===== src/rtl/uart_pkg.sv =====
// Shared constants for the UART receive framer: state encodings, default
// frame width and the idle level of the serial line.
package uart_pkg;

  localparam int DATA_BITS_DEF = 8;
  localparam logic RX_IDLE = 1'b1;

  typedef logic [2:0] state_t;

  localparam state_t ST_IDLE   = 3'd0;
  localparam state_t ST_START  = 3'd1;
  localparam state_t ST_DATA   = 3'd2;
  localparam state_t ST_PARITY = 3'd3;
  localparam state_t ST_STOP   = 3'd4;

endpackage


===== src/rtl/uart_rx_sync.sv =====
// Metastability synchronizer for the asynchronous rx line plus a falling-edge
// detector on the synchronized level.
module uart_rx_sync
  import uart_pkg::*;
#(
  parameter int SYNC_STAGES = 2
) (
  input  logic clk,
  input  logic rst,
  input  logic rx,
  output logic rx_s,
  output logic fall
);

  logic [SYNC_STAGES-1:0] sync_q;
  logic                   rx_d_q;

  // Flops reset to the idle level so leaving reset never fakes a start edge.
  always_ff @(posedge clk) begin
    if (rst) begin
      sync_q <= {SYNC_STAGES{RX_IDLE}};
      rx_d_q <= RX_IDLE;
    end else begin
      sync_q <= {sync_q[SYNC_STAGES-2:0], rx};
      rx_d_q <= sync_q[SYNC_STAGES-1];
    end
  end

  assign rx_s = sync_q[SYNC_STAGES-1];
  assign fall = rx_d_q & ~rx_s;

endmodule


===== src/rtl/uart_rx_frame.sv =====
// UART receive framer: start detect, mid-bit sampling LSB-first, stop check.
// Define UART_RX_PARITY_EN to add a parity bit between data and stop.
module uart_rx_frame
  import uart_pkg::*;
#(
  parameter int DATA_BITS   = DATA_BITS_DEF,
  parameter int SYNC_STAGES = 2
) (
  input  logic                 clk,
  input  logic                 rst,
  input  logic                 rx,
  input  logic                 bpsclk,
`ifdef UART_RX_PARITY_EN
  input  logic                 parity_odd,
  output logic                 parity_err,
`endif
  output logic                 bpssrt,
  output logic [DATA_BITS-1:0] data,
  output logic                 data_valid,
  output logic                 frame_err,
  output logic                 busy,
  output logic [2:0]           state_dbg
);

  localparam int CW = $clog2(DATA_BITS);

  logic                 rx_s;
  logic                 fall;
  state_t               state_q, state_d;
  logic [CW-1:0]        cnt_q, cnt_d;
  logic [DATA_BITS-1:0] shreg_q, shreg_d;
  logic [DATA_BITS-1:0] data_q, data_d;
  logic                 dv_q, dv_d;
  logic                 fe_q, fe_d;
  logic                 bpssrt_q;
  logic                 par_ok;

  uart_rx_sync #(.SYNC_STAGES(SYNC_STAGES)) u_sync (
    .clk  (clk),
    .rst  (rst),
    .rx   (rx),
    .rx_s (rx_s),
    .fall (fall)
  );

`ifdef UART_RX_PARITY_EN
  logic pbad_q, pbad_d;
  logic pe_q, pe_d;
  assign par_ok     = ~pbad_q;
  assign parity_err = pe_q;
`else
  assign par_ok = 1'b1;
`endif

  always_comb begin
    state_d = state_q;
    cnt_d   = cnt_q;
    shreg_d = shreg_q;
    data_d  = data_q;
    dv_d    = 1'b0;
    fe_d    = 1'b0;
`ifdef UART_RX_PARITY_EN
    pbad_d  = pbad_q;
    pe_d    = 1'b0;
`endif
    case (state_q)
      ST_IDLE: if (fall) state_d = ST_START;
      ST_START: begin
        if (bpsclk) begin
          if (!rx_s) begin
            state_d = ST_DATA;
            cnt_d   = '0;
`ifdef UART_RX_PARITY_EN
            pbad_d  = 1'b0;
`endif
          end else begin
            state_d = ST_IDLE;
          end
        end
      end
      ST_DATA: begin
        if (bpsclk) begin
          // Line is LSB-first: shifting in at the MSB leaves bit 0 at the bottom.
          shreg_d = {rx_s, shreg_q[DATA_BITS-1:1]};
          cnt_d   = cnt_q + 1'b1;
          if (cnt_q == CW'(DATA_BITS - 1)) begin
`ifdef UART_RX_PARITY_EN
            state_d = ST_PARITY;
`else
            state_d = ST_STOP;
`endif
          end
        end
      end
`ifdef UART_RX_PARITY_EN
      ST_PARITY: begin
        if (bpsclk) begin
          pbad_d  = rx_s ^ (^shreg_q) ^ parity_odd;
          state_d = ST_STOP;
        end
      end
`endif
      ST_STOP: begin
        if (bpsclk) begin
          state_d = ST_IDLE;
          if (rx_s) begin
            if (par_ok) begin
              data_d = shreg_q;
              dv_d   = 1'b1;
            end
          end else begin
            fe_d = 1'b1;
          end
`ifdef UART_RX_PARITY_EN
          pe_d = pbad_q;
`endif
        end
      end
      default: state_d = ST_IDLE;
    endcase
  end

  always_ff @(posedge clk) begin
    if (rst) begin
      state_q  <= ST_IDLE;
      cnt_q    <= '0;
      shreg_q  <= '0;
      data_q   <= '0;
      dv_q     <= 1'b0;
      fe_q     <= 1'b0;
      bpssrt_q <= 1'b0;
`ifdef UART_RX_PARITY_EN
      pbad_q   <= 1'b0;
      pe_q     <= 1'b0;
`endif
    end else begin
      state_q  <= state_d;
      cnt_q    <= cnt_d;
      shreg_q  <= shreg_d;
      data_q   <= data_d;
      dv_q     <= dv_d;
      fe_q     <= fe_d;
      // Generator runs continuously from START entry to the stop decision.
      bpssrt_q <= (state_d != ST_IDLE);
`ifdef UART_RX_PARITY_EN
      pbad_q   <= pbad_d;
      pe_q     <= pe_d;
`endif
    end
  end

  assign bpssrt     = bpssrt_q;
  assign data       = data_q;
  assign data_valid = dv_q;
  assign frame_err  = fe_q;
  assign busy       = (state_q != ST_IDLE);
  assign state_dbg  = state_q;

endmodule


===== config.mk =====
export PLATFORM = ihp-sg13g2
export DESIGN_NAME = uart_rx_frame
export DESIGN_NICKNAME = d
export VERILOG_FILES = /design/src/rtl/uart_pkg.sv /design/src/rtl/uart_rx_sync.sv /design/src/rtl/uart_rx_frame.sv
export SDC_FILE = /design/constraint.sdc
export NUM_CORES = 1
export LEC_CHECK = 0
export BUFFER_PORTS_ARGS = -buffer_cell sg13g2_buf_2
export CAP_MARGIN = 20
export CORE_ASPECT_RATIO = 1.2
export CORE_MARGIN = 18
export CORE_UTILIZATION = 40
export DETAILED_ROUTE_END_ITERATION = 16
export GPL_TIMING_DRIVEN = 0
export PLACE_DENSITY = 0.69
export SLEW_MARGIN = 0
export SYNTH_ARGS = -nofsm -noshare
export SYNTH_HDL_FRONTEND = slang
export SYNTH_SLANG_ARGS = --single-unit

===== constraint.sdc =====
create_clock -name clk -period 1.7 [get_ports clk]
set_input_delay 0.17 -clock clk [delete_from_list [all_inputs] [get_ports clk]]
set_output_delay 0.17 -clock clk [all_outputs]
set_load 0.02 [all_outputs]

==> results.md, run 1 <==
* Cell Rows at 22
* Largest stage delay, worst path at 0.21 ns
* Deepest level of the CTS H-tree at 2
* Critical Path RT at 1.77 ns
* Syn Area/Cell at 17.5 um2
* Clock buffer depth at 2
* Resized Gates After CTS at 0
* CTS tree: done
* Critical path cell sequence: buf_8 -> buf_1 -> nor2b_1 -> nand3_1 -> buf_1 -> buf_1 -> or3_1 -> o21ai_1
* Worst-skew pair later-pin latency at 0.20 ns
* Antenna violations before repair at 0
* # Max-Cap Violations at 0
* Reg2reg path depth at 8
* Final worst path period need at 1.33 ns
* Slowest-stage cell, CP: dfrbpq_1
* Metal4 wire len at 100 um
* Syn. warnings at 1
* Outcome: finished clean
* Final hold viol count at 0
* Hold Crit Start: rx
* Crit Path Max Fanout at 8
* CP Buf/Inv Count at 4
* Via count at 1,030
* Critical Path Start Type: flop
* Final std cells w/o fill at 193
* Top-area cell type share of the netlist area at 57.9%
* Routed Antenna Nets at 0
* Initial Util at 40.9%
* Power density over the cells at 407 nW/um2
* Post-DP HPWL at 2970 um
* Critical path's top delay family: buffers and inverters
* Metal3 wire length at 1480 um
* WL Metal2 at 2170 um
* Post-Place Cells at 188
* Share of cells above drive strength 1 at 15.5%
* # clock sinks at 28
* Chip height at 120 um
* Setup TNS at 0 ns
* Most frequent cells in the layout: nand2_1, dfrbpq_1, tiehi
* Period utilization at 78.2%
* Placement Setup Slack at 0.392 ns
* Sequential-to-total area share from yosys stat at 57.9%
* Nets@finish at 199
* Worst IR Drop VDD at 3.69 mV
* Synth area leaders: dfrbpq_1, nand2_1, a21oi_1
* Inserted Diodes at 0
* Unrepaired setup endpoints after global routing: false
* Total GRT Usage at 4.53%
* Max Slew Vio Count at 0
* Count of hold-fix buffers inserted at cts at 0
* Layout area overhead at 20.6%
* RR Startpoint: state_dbg[1]
* Power Total at 0.00116 W
* WS Path Type: reg -> reg
* Final setup fails at 0
* Mapped Cells at 135
* Final Skew at 0.00605 ns
* Drt via density at 5.34
* Max-fanout violation count at 0
* R2R Setup Slk at 0.37 ns
* Crit end category: flop
* CTS root buf: buf_4
* Worst reg2reg endpoint: cnt_q[0]
* First-pass GRT wire length at 6130 um
* Synthesis-stage register bit count at 28
* DR DRC count at 0
* Netlist cell types at 24
* DR pass1 iterations at 4
* Largest net degree at the start of global routing at 9
* IO Pins at 19
* Core Box Area at 5790 um2
* Final WS setup at 0.370 ns
* Most common cell after layout, fill and taps aside: nand2_1
* Tap cells at 0
* Placer Congestion at 0.456
* Grt ovf at 0
* Clk slew on worst S/H paths at 0.05 ns
* Hold Path Sink: u_sync.sync_q[0]
* I/O Buffers at 17
* Number of global-route vias before repair at 1,010
* Postcts setup bufs at 0
* Worst-margin pin slew at 0.387 ns
* Chip width at 106 um
* Hold path cells at 2
* Post-synth top area cell: dfrbpq_1
* Synthesized cell area at 2370 um2
* WL/cell at 19.4 um
* Fill cells at 347
* Worst rel slew slack at 84.6%
* Leakage power at 194 nW
* DRT iter0 DRCs at 56
* Worst path most repeated cell: buf_1
* Cts bufs inserted at 5
* Die area at 12,800 um2
* Hold crit path type: in -> reg
* Final Core Density at 49.3%
* Post-Route WL at 3750 um
* Critical Path AT at 1.40 ns
* Fmax at 752 MHz
==> where the power goes <==
part	switching [W]	internal, W
combinational	0.0000249	0.0000106
clock	0.000132	0.000109
sequential	0.00000133	0.000885
==> worst max-delay path by stage <==
stage / depth (start not counted) / start / slack (ns) / to
after global routing: 8 / state_dbg[1] / 0.25 / cnt_q[0]
final: 8 / state_dbg[1] / 0.37 / cnt_q[0]
after floorplan: 5 / state_dbg[2] / 0.69 / cnt_q[1]
after global placement: 5 / state_dbg[2] / 0.63 / cnt_q[1]
after CTS: 8 / state_dbg[1] / 0.37 / cnt_q[0]
after detailed placement: 8 / state_dbg[1] / 0.39 / cnt_q[0]
==> kinds of logic after synthesis <==
| family | count (synthesis) | synth area share, % |
|---|---|---|
| buffers and inverters | 12 | 5.98 |
| flip-flops | 28 | 57.9 |
| other | 1 | 0.307 |
| AO/OA/AOI/OAI | 24 | 9.35 |
| XOR/XNOR | 1 | 0.613 |
| AND/OR/NAND/NOR | 69 | 25.8 |
==> final cells by class <==
class                      instances  area, um2  share of cell area [%]
buffer                             8        120                    4.19
timing repair buffer              26        220                    7.69
clock buffer                       5       72.6                    2.54
inverter                           4       21.8                   0.762
tie                               28        203                    7.12
multi-input combinational         94        847                    29.7
sequential                        28       1370                    48.0
==> metrics by stage <==
step                instance area, um2  hold WS, ns
finish                            2860        0.135
global route                      2860        0.130
CTS                               2860        0.128
detailed placement                2780        0.277
global placement                  2720        0.269
floorplan                         2560        0.266
==> synthesized netlist by cell type <==
| master | instances |
|---|---|
| nor2b_1 | 5 |
| buf_1 | 5 |
| nor3_2 | 1 |
| nor3_1 | 3 |
| buf_16 | 1 |
| xnor2_1 | 1 |
| a21oi_1 | 20 |
| nor4_1 | 2 |
| a22oi_1 | 2 |
| or2_1 | 4 |
| buf_4 | 1 |
| nor2_1 | 7 |
| nand3_1 | 3 |
| tiehi | 1 |
| nor4_2 | 3 |
| buf_8 | 1 |
| o21ai_1 | 2 |
| dfrbpq_1 | 28 |
| nand4_1 | 2 |
| nand2b_2 | 1 |
| inv_1 | 4 |
| nand2b_1 | 2 |
| nand2_1 | 35 |
| or3_1 | 1 |
==> per-layer routing <==
metal | up-vias | part of all wire (%) | GRT usage, %
Metal5 | - | 0 | 0
Metal4 | 0 | 2.7 | 0
Metal3 | 20 | 40 | 5.96
Metal2 | 446 | 58 | 13.0
Metal1 | 564 | - | -
==> flip-flops by register name, indices dropped and copies added (netlist names) <==
register / flops
shreg_q: 8
u_sync.rx_d_q: 1
u_sync.sync_q: 2
cnt_q: 3
frame_err: 1
state_dbg: 3
data_valid: 1
bpssrt: 1
data: 8
(Power assumes the default switching activity.)
==> run 2: changes to the inputs <==
--- a/config.mk
+++ b/config.mk
@@ -5,6 +5,7 @@
 export SDC_FILE = /design/constraint.sdc
 export NUM_CORES = 1
 export LEC_CHECK = 0
+export ABC_AREA = 1
 export BUFFER_PORTS_ARGS = -buffer_cell sg13g2_buf_2
 export CAP_MARGIN = 20
 export CORE_ASPECT_RATIO = 1.2
@@ -12,7 +13,7 @@
 export CORE_UTILIZATION = 40
 export DETAILED_ROUTE_END_ITERATION = 16
 export GPL_TIMING_DRIVEN = 0
-export PLACE_DENSITY = 0.69
+export PLACE_DENSITY = 0.72
 export SLEW_MARGIN = 0
 export SYNTH_ARGS = -nofsm -noshare
 export SYNTH_HDL_FRONTEND = slang
==> constraint.sdc (replaced) <==
create_clock -name clk -period 1.1 [get_ports clk]
set_input_delay 0.11 -clock clk [delete_from_list [all_inputs] [get_ports clk]]
set_output_delay 0.11 -clock clk [all_outputs]
set_load 0.02 [all_outputs]
==> run 2 against run 1 <==
Power grew 54%. Register-to-register slack got worse by 0.29 ns. Sequential power up 54%. Routed wire length fell by 9.0%. Via count fell by 6.8%. Global-route usage is 0.19 points lower. First-iteration DRC count fell by 5.4%. Critical path depth is 1 lower. Die area is 4.1% lower.
==> results.md, run 2 <==
* Placer Congestion at 0.448
* Worst-margin pin slew at 0.188 ns
* Worst-skew pair later-pin latency at 0.20 ns
* Metal4 Use GR at 0%
* WL/cell at 18.2 um
* WHS at 0.0656 ns
* Critical Path Start Type: flop
* # clock sinks at 28
* Period utilization at 92.3%
* Worst IR Drop VDD at 4.58 mV
* Most common cell after layout, fill and taps aside: tiehi
* Post-synth top flop: dfrbpq_1
* Core Box Area at 5370 um2
* R2R Setup Slk at 0.08 ns
* DR pass1 iterations at 4
* Antenna violations before repair at 0
* Most frequent cells in the layout: tiehi, dfrbpq_1, buf_2, nor2_1, nand2_1
* WS Path Type: reg -> reg
* Crit end category: flop
* DR DRC count at 0
* Hold crit path type: in -> reg
* Routed Antenna Nets at 0
* Via count at 960
* Psw at 0.000240 W
* Clock buffer depth at 2
* Post-Route WL at 3410 um
* Final worst path period need at 1.02 ns
* Power density over the cells at 659 nW/um2
* Most common cell in the netlist: dfrbpq_1
* Share of power burned in the clock network at 20.7%
* Share of cells above drive strength 1 at 21.4%
* Chip height at 118 um
* Die area at 12,200 um2
* Hold path cells at 2
* Syn Area/Cell at 17.0 um2
* Largest net degree at the start of global routing at 9
* Inserted Diodes at 0
* Post-Place Cells at 181
* First-pass GRT wire length at 5770 um
* # Max-Cap Violations at 0
* Post-DP HPWL at 2690 um
* Sequential-to-total area share from yosys stat at 61.7%
* Post-synth top area cell: dfrbpq_1
* Reg2reg path depth at 7
* Fmax at 985 MHz
* Worst rel slew slack at 92.5%
* Synthesized cell area at 2220 um2
* Leakage power at 174 nW
* Drt via density at 5.13
* Final setup fails at 0
* Clk slew on worst S/H paths at 0.05 ns
* Nets@finish at 193
* Chip width at 104 um
* Syn. warnings at 1
* Synth top cells by count: dfrbpq_1, nor2_1, nand2_1
* Final std cells w/o fill at 187
* Deepest level of the CTS H-tree at 2
* Total GRT Usage at 4.34%
* Final Cell Area at 2720 um2
* DRT iter0 DRCs at 53
* Final Core Density at 50.6%
* Placement Cell Area at 2620 um2
* Most used routing layer: Metal2
* Max Slew Vio Count at 0
* I/O Buffers at 18
* Count of hold-fix buffers inserted at cts at 0
* Initial Util at 41.4%
* GRT Metal3 Usage at 5.76%
* Synth area leaders: dfrbpq_1, nor2_1, a21oi_1
* CTS tree: done
* Layout area overhead at 22.2%
* GRT Metal2 Usage at 12.5%
* Top-area cell type share of the netlist area at 61.7%
* Synthesis-stage register bit count at 28
* Logic pwr share at 2.7%
* Reg power frac at 76.6%
* Tap cells at 0
* Number of global-route vias before repair at 988
* Crit Path Max Fanout at 8
* Critical Path RT at 1.17 ns
* Cell Rows at 21
* Cts bufs inserted at 5
* Switching Share at 13.4%
* Pint at 0.00155 W
* IO Pins at 19
* Final Skew at 0.00398 ns
* Final hold viol count at 0
* CTS root buf: buf_4
* Outcome: finished clean
* Critical Path AT at 1.09 ns
* Max-fanout violation count at 0
* Grt ovf at 0
* Netlist cell types at 22
* Mapped Cells at 131
## run 2: stage by stage
step	setup TNS (ns)	total power [W]	setup WS, ns
after floorplan	0	0.00142	0.185
final	0	0.00179	0.0845
after global placement	0	0.00144	0.137
after detailed placement	0	0.00144	0.0283
after global routing	-0.0344	0.00185	-0.0241
after CTS	0	0.00180	0.00684
## run 2: critical path, cell delays in order, from the launching register on
cell,delay (ns)
dfrbpq_1,0.23
nand3_1,0.19
inv_2,0.09
nand2_2,0.07
buf_4,0.11
nand2_2,0.06
nand2_1,0.08
a21oi_2,0.07
## run 2: area by class of cell
cell class / count / area [um2]
tie cells: 28 / 203
clock buffers: 5 / 72.6
repair buffers: 24 / 218
multi-input cells: 83 / 719
inverters: 16 / 107
plain buffers: 3 / 23.6
fillers: 327 / 2650
flip-flops and latches: 28 / 1380
## run 2: routing by layer
layer   wire, um  up-vias
Metal5         0        -
Metal4        70        0
Metal3      1240       16
Metal2      2100      411
Metal1         -      533
## run 2: final timing paths
path                    startpoint               end
setup / recovery      state_dbg[1]          cnt_q[1]
setup reg to reg      state_dbg[1]          cnt_q[1]
hold reg to reg   u_sync.sync_q[0]  u_sync.sync_q[1]
hold / removal                  rx  u_sync.sync_q[0]
## run 2: power by group through the flow
stage | logic, W | clock network (W) | registers (W)
floorplan | 0.0000287 | 0 | 0.00139
global placement | 0.0000439 | 0 | 0.00139
detailed placement | 0.0000465 | 0 | 0.00139
CTS | 0.0000467 | 0.000383 | 0.00137
global route | 0.0000559 | 0.000422 | 0.00137
finish | 0.0000481 | 0.000371 | 0.00137
## run 2: kinds of logic (layout without fill, tap and decap cells)
logic type | Yosys count | count (layout) | synth area share, %
simple gates | 60 | 60 | 22.4
buf+inv | 19 | 48 | 5.71
other cells | 1 | 28 | 0.326
flops | 28 | 28 | 61.7
xor+xnor | 1 | 1 | 0.653
compound gates | 22 | 22 | 9.22
## run 2: timing repair
| item | in CTS | in global routing |
|---|---|---|
| setup buffers | 0 | 1 |
| resized for setup | 0 | 7 |
| setup endpoints to repair | 0 | 16 |
==> run 3: changes to the inputs <==
--- a/config.mk
+++ b/config.mk
@@ -13,8 +13,10 @@
 export CORE_UTILIZATION = 40
 export DETAILED_ROUTE_END_ITERATION = 16
 export GPL_TIMING_DRIVEN = 0
+export HOLD_SLACK_MARGIN = 0.1
 export PLACE_DENSITY = 0.72
 export SLEW_MARGIN = 0
 export SYNTH_ARGS = -nofsm -noshare
 export SYNTH_HDL_FRONTEND = slang
+export SYNTH_HIERARCHICAL = 1
 export SYNTH_SLANG_ARGS = --single-unit
==> run 3 against run 2 <==
Synthesized cell count is 6.1% higher. Die area increased by 1.6%. Combinational power rose by 20%. Power is 0.47% higher. Sequential share of layout area down 2.1 points. Clock power is essentially flat. Cell area increased by 4.3%. Synthesized area increased by 2.4%. Sequential power barely moved. Global-route usage barely moved.
==> results.md, run 3 <==
* Slowest-stage cell, CP: dfrbpq_1
* Initial Util at 42.1%
* Final hold viol count at 0
* Tap cells at 0
* Largest net degree at the start of global routing at 9
* Final worst path period need at 1.01 ns
* Chip height at 119 um
* Psw at 0.000242 W
* Synthesized cell area at 2280 um2
* DRT iter0 DRCs at 25
* # Max-Cap Violations at 0
* CTS tree: done
* Critical Path Start Type: flop
* Crit Path Max Fanout at 8
* Syn Area/Cell at 16.4 um2
* Placement Setup Slack at -0.0368 ns
* Synthesis-stage register bit count at 28
* Critical Path AT at 1.08 ns
* Final setup fails at 0
* Antenna violations before repair at 0
* WS Path Type: reg -> reg
* CTS root buf: buf_4
* Worst IR Drop VDD at 3.50 mV
* Layout area overhead at 24.5%
* Worst-skew pair later-pin latency at 0.20 ns
* Worst-margin pin slew at 0.167 ns
* # clock sinks at 28
* WL/cell at 17.3 um
* Core Box Area at 5410 um2
* Switching Share at 13.4%
* Reg power frac at 76.3%
* Post-synth top flop: dfrbpq_1
* Cell Rows at 21
* Routed Antenna Nets at 0
* DR DRC count at 0
* Placer Congestion at 0.436
* Final Skew at 0.00431 ns
* Max-fanout violation count at 0
* Top-area cell type share of the netlist area at 60.2%
* Pint at 0.00156 W
* Crit end category: flop
* Clk slew on worst S/H paths at 0.05 ns
* IO Pins at 19
* Hold crit path type: in -> reg
* Max Slew Vio Count at 0
* Post-DP HPWL at 2780 um
* I/O Buffers at 18
* Inserted Diodes at 0
* Share of cells above drive strength 1 at 22.5%
* Placement Cell Area at 2660 um2
* Mapped Cells at 139
* Synth top cells by count: dfrbpq_1, nor2_1, inv_1
* Drt via density at 4.76
* Post-synth top area cell: dfrbpq_1
* Fmax at 994 MHz
* Netlist cell types at 17
* Cts bufs inserted at 5
* Syn. warnings at 4
* Number of global-route vias before repair at 989
* Nets@finish at 206
* Outcome: finished clean
* Final Core Density at 52.4%
* Die area at 12,400 um2
* Period utilization at 91.4%
* Most frequent cells in the layout: tiehi, dfrbpq_1, nor2_1
* Final WS setup at 0.0943 ns
* Synth area leaders: dfrbpq_1, nor2_1, o21ai_1
* Most common cell after layout, fill and taps aside: tiehi
* Power density over the cells at 635 nW/um2
* Most common cell in the netlist: dfrbpq_1
* DR pass1 iterations at 4
* Post-Route WL at 3460 um
* Logic pwr share at 3.2%
* Critical path's top delay family: buffers and inverters
* Leakage power at 170 nW
* Final Cell Area at 2840 um2
* CP Buf/Inv Count at 3
* Via count at 952
* Critical path cell sequence: inv_2 -> nor3_2 -> nand2_2 -> buf_4 -> buf_2 -> o21ai_1 -> a21oi_1
* Largest stage delay, worst path at 0.24 ns
* Total GRT Usage at 4.36%
* Deepest level of the CTS H-tree at 2
* Chip width at 105 um
* Share of power burned in the clock network at 20.5%
* First-pass GRT wire length at 5850 um
* Sequential-to-total area share from yosys stat at 60.2%
* Critical Path RT at 1.18 ns
* Grt ovf at 0
* Worst rel slew slack at 93.4%
* Clock buffer depth at 2
* Setup TNS at 0 ns
[run 3: per-layer routing]
metal   track usage (%)  vias to the layer above  wire [um]
Metal1                -                      551          -
Metal2             12.8                      387       2210
Metal5                0                        -          0
Metal3             5.52                       14       1190
Metal4                0                        0         54
[run 3: area by class of cell]
class / instances / area, um2
Buffer: 4 / 47.2
Multi-Input combinational cell: 81 / 702
Fill cell: 326 / 2570
Tie cell: 28 / 203
Timing Repair Buffer: 30 / 287
Inverter: 24 / 149
Clock buffer: 5 / 72.6
Sequential cell: 28 / 1380
[run 3: worst min-delay path, delay by kind of cell]
family | cells | cell delay, ns
buffers and inverters | 2 | 0.14
AND/OR/NAND/NOR | 1 | 0.04
[run 3: what timing repair did]
action	in CTS	in global routing
setup buffers	0	5
gates resized for setup	1	5
pin swaps	0	4
hold endpoints to repair	3	0
hold buffers	3	0
endpoints found under the setup margin	1	13
[run 3: final timing paths]
check | startpoint | endpoint | slack (ns) | cells past startpoint
min | rst | data_valid | 0.12 | 3
max reg2reg | state_dbg[1] | shreg_q[3] | 0.09 | 7
min reg2reg | u_sync/sync_q[0] | u_sync/sync_q[1] | 0.27 | 2
max | state_dbg[1] | shreg_q[3] | 0.09 | 7
[run 3: cell families after synthesis]
kind of cell | share of synthesized area [%]
compound gates | 9.16
flops | 60.2
simple gates | 21.4
other cells | 0.637
buf+inv | 8.61
[run 3: per-stage QoR]
stage / hold WS, ns / power [W] / std cells
final: 0.123 / 0.00180 / 200
after global routing: 0.114 / 0.00186 / 200
after CTS: 0.107 / 0.00181 / 195
after detailed placement: 0.264 / 0.00144 / 187
after global placement: 0.258 / 0.00144 / 183
after floorplan: 0.201 / 0.00143 / 165
[run 3: power by group through the flow]
stage	logic (W)	clock network [W]	registers, W
2_1_floorplan	0.0000317	0	0.00139
3_3_place_gp	0.0000464	0	0.00139
3_5_place_dp	0.0000493	0	0.00139
4_1_cts	0.0000557	0.000383	0.00137
5_1_grt	0.0000652	0.000426	0.00137
6_report	0.0000576	0.000368	0.00137
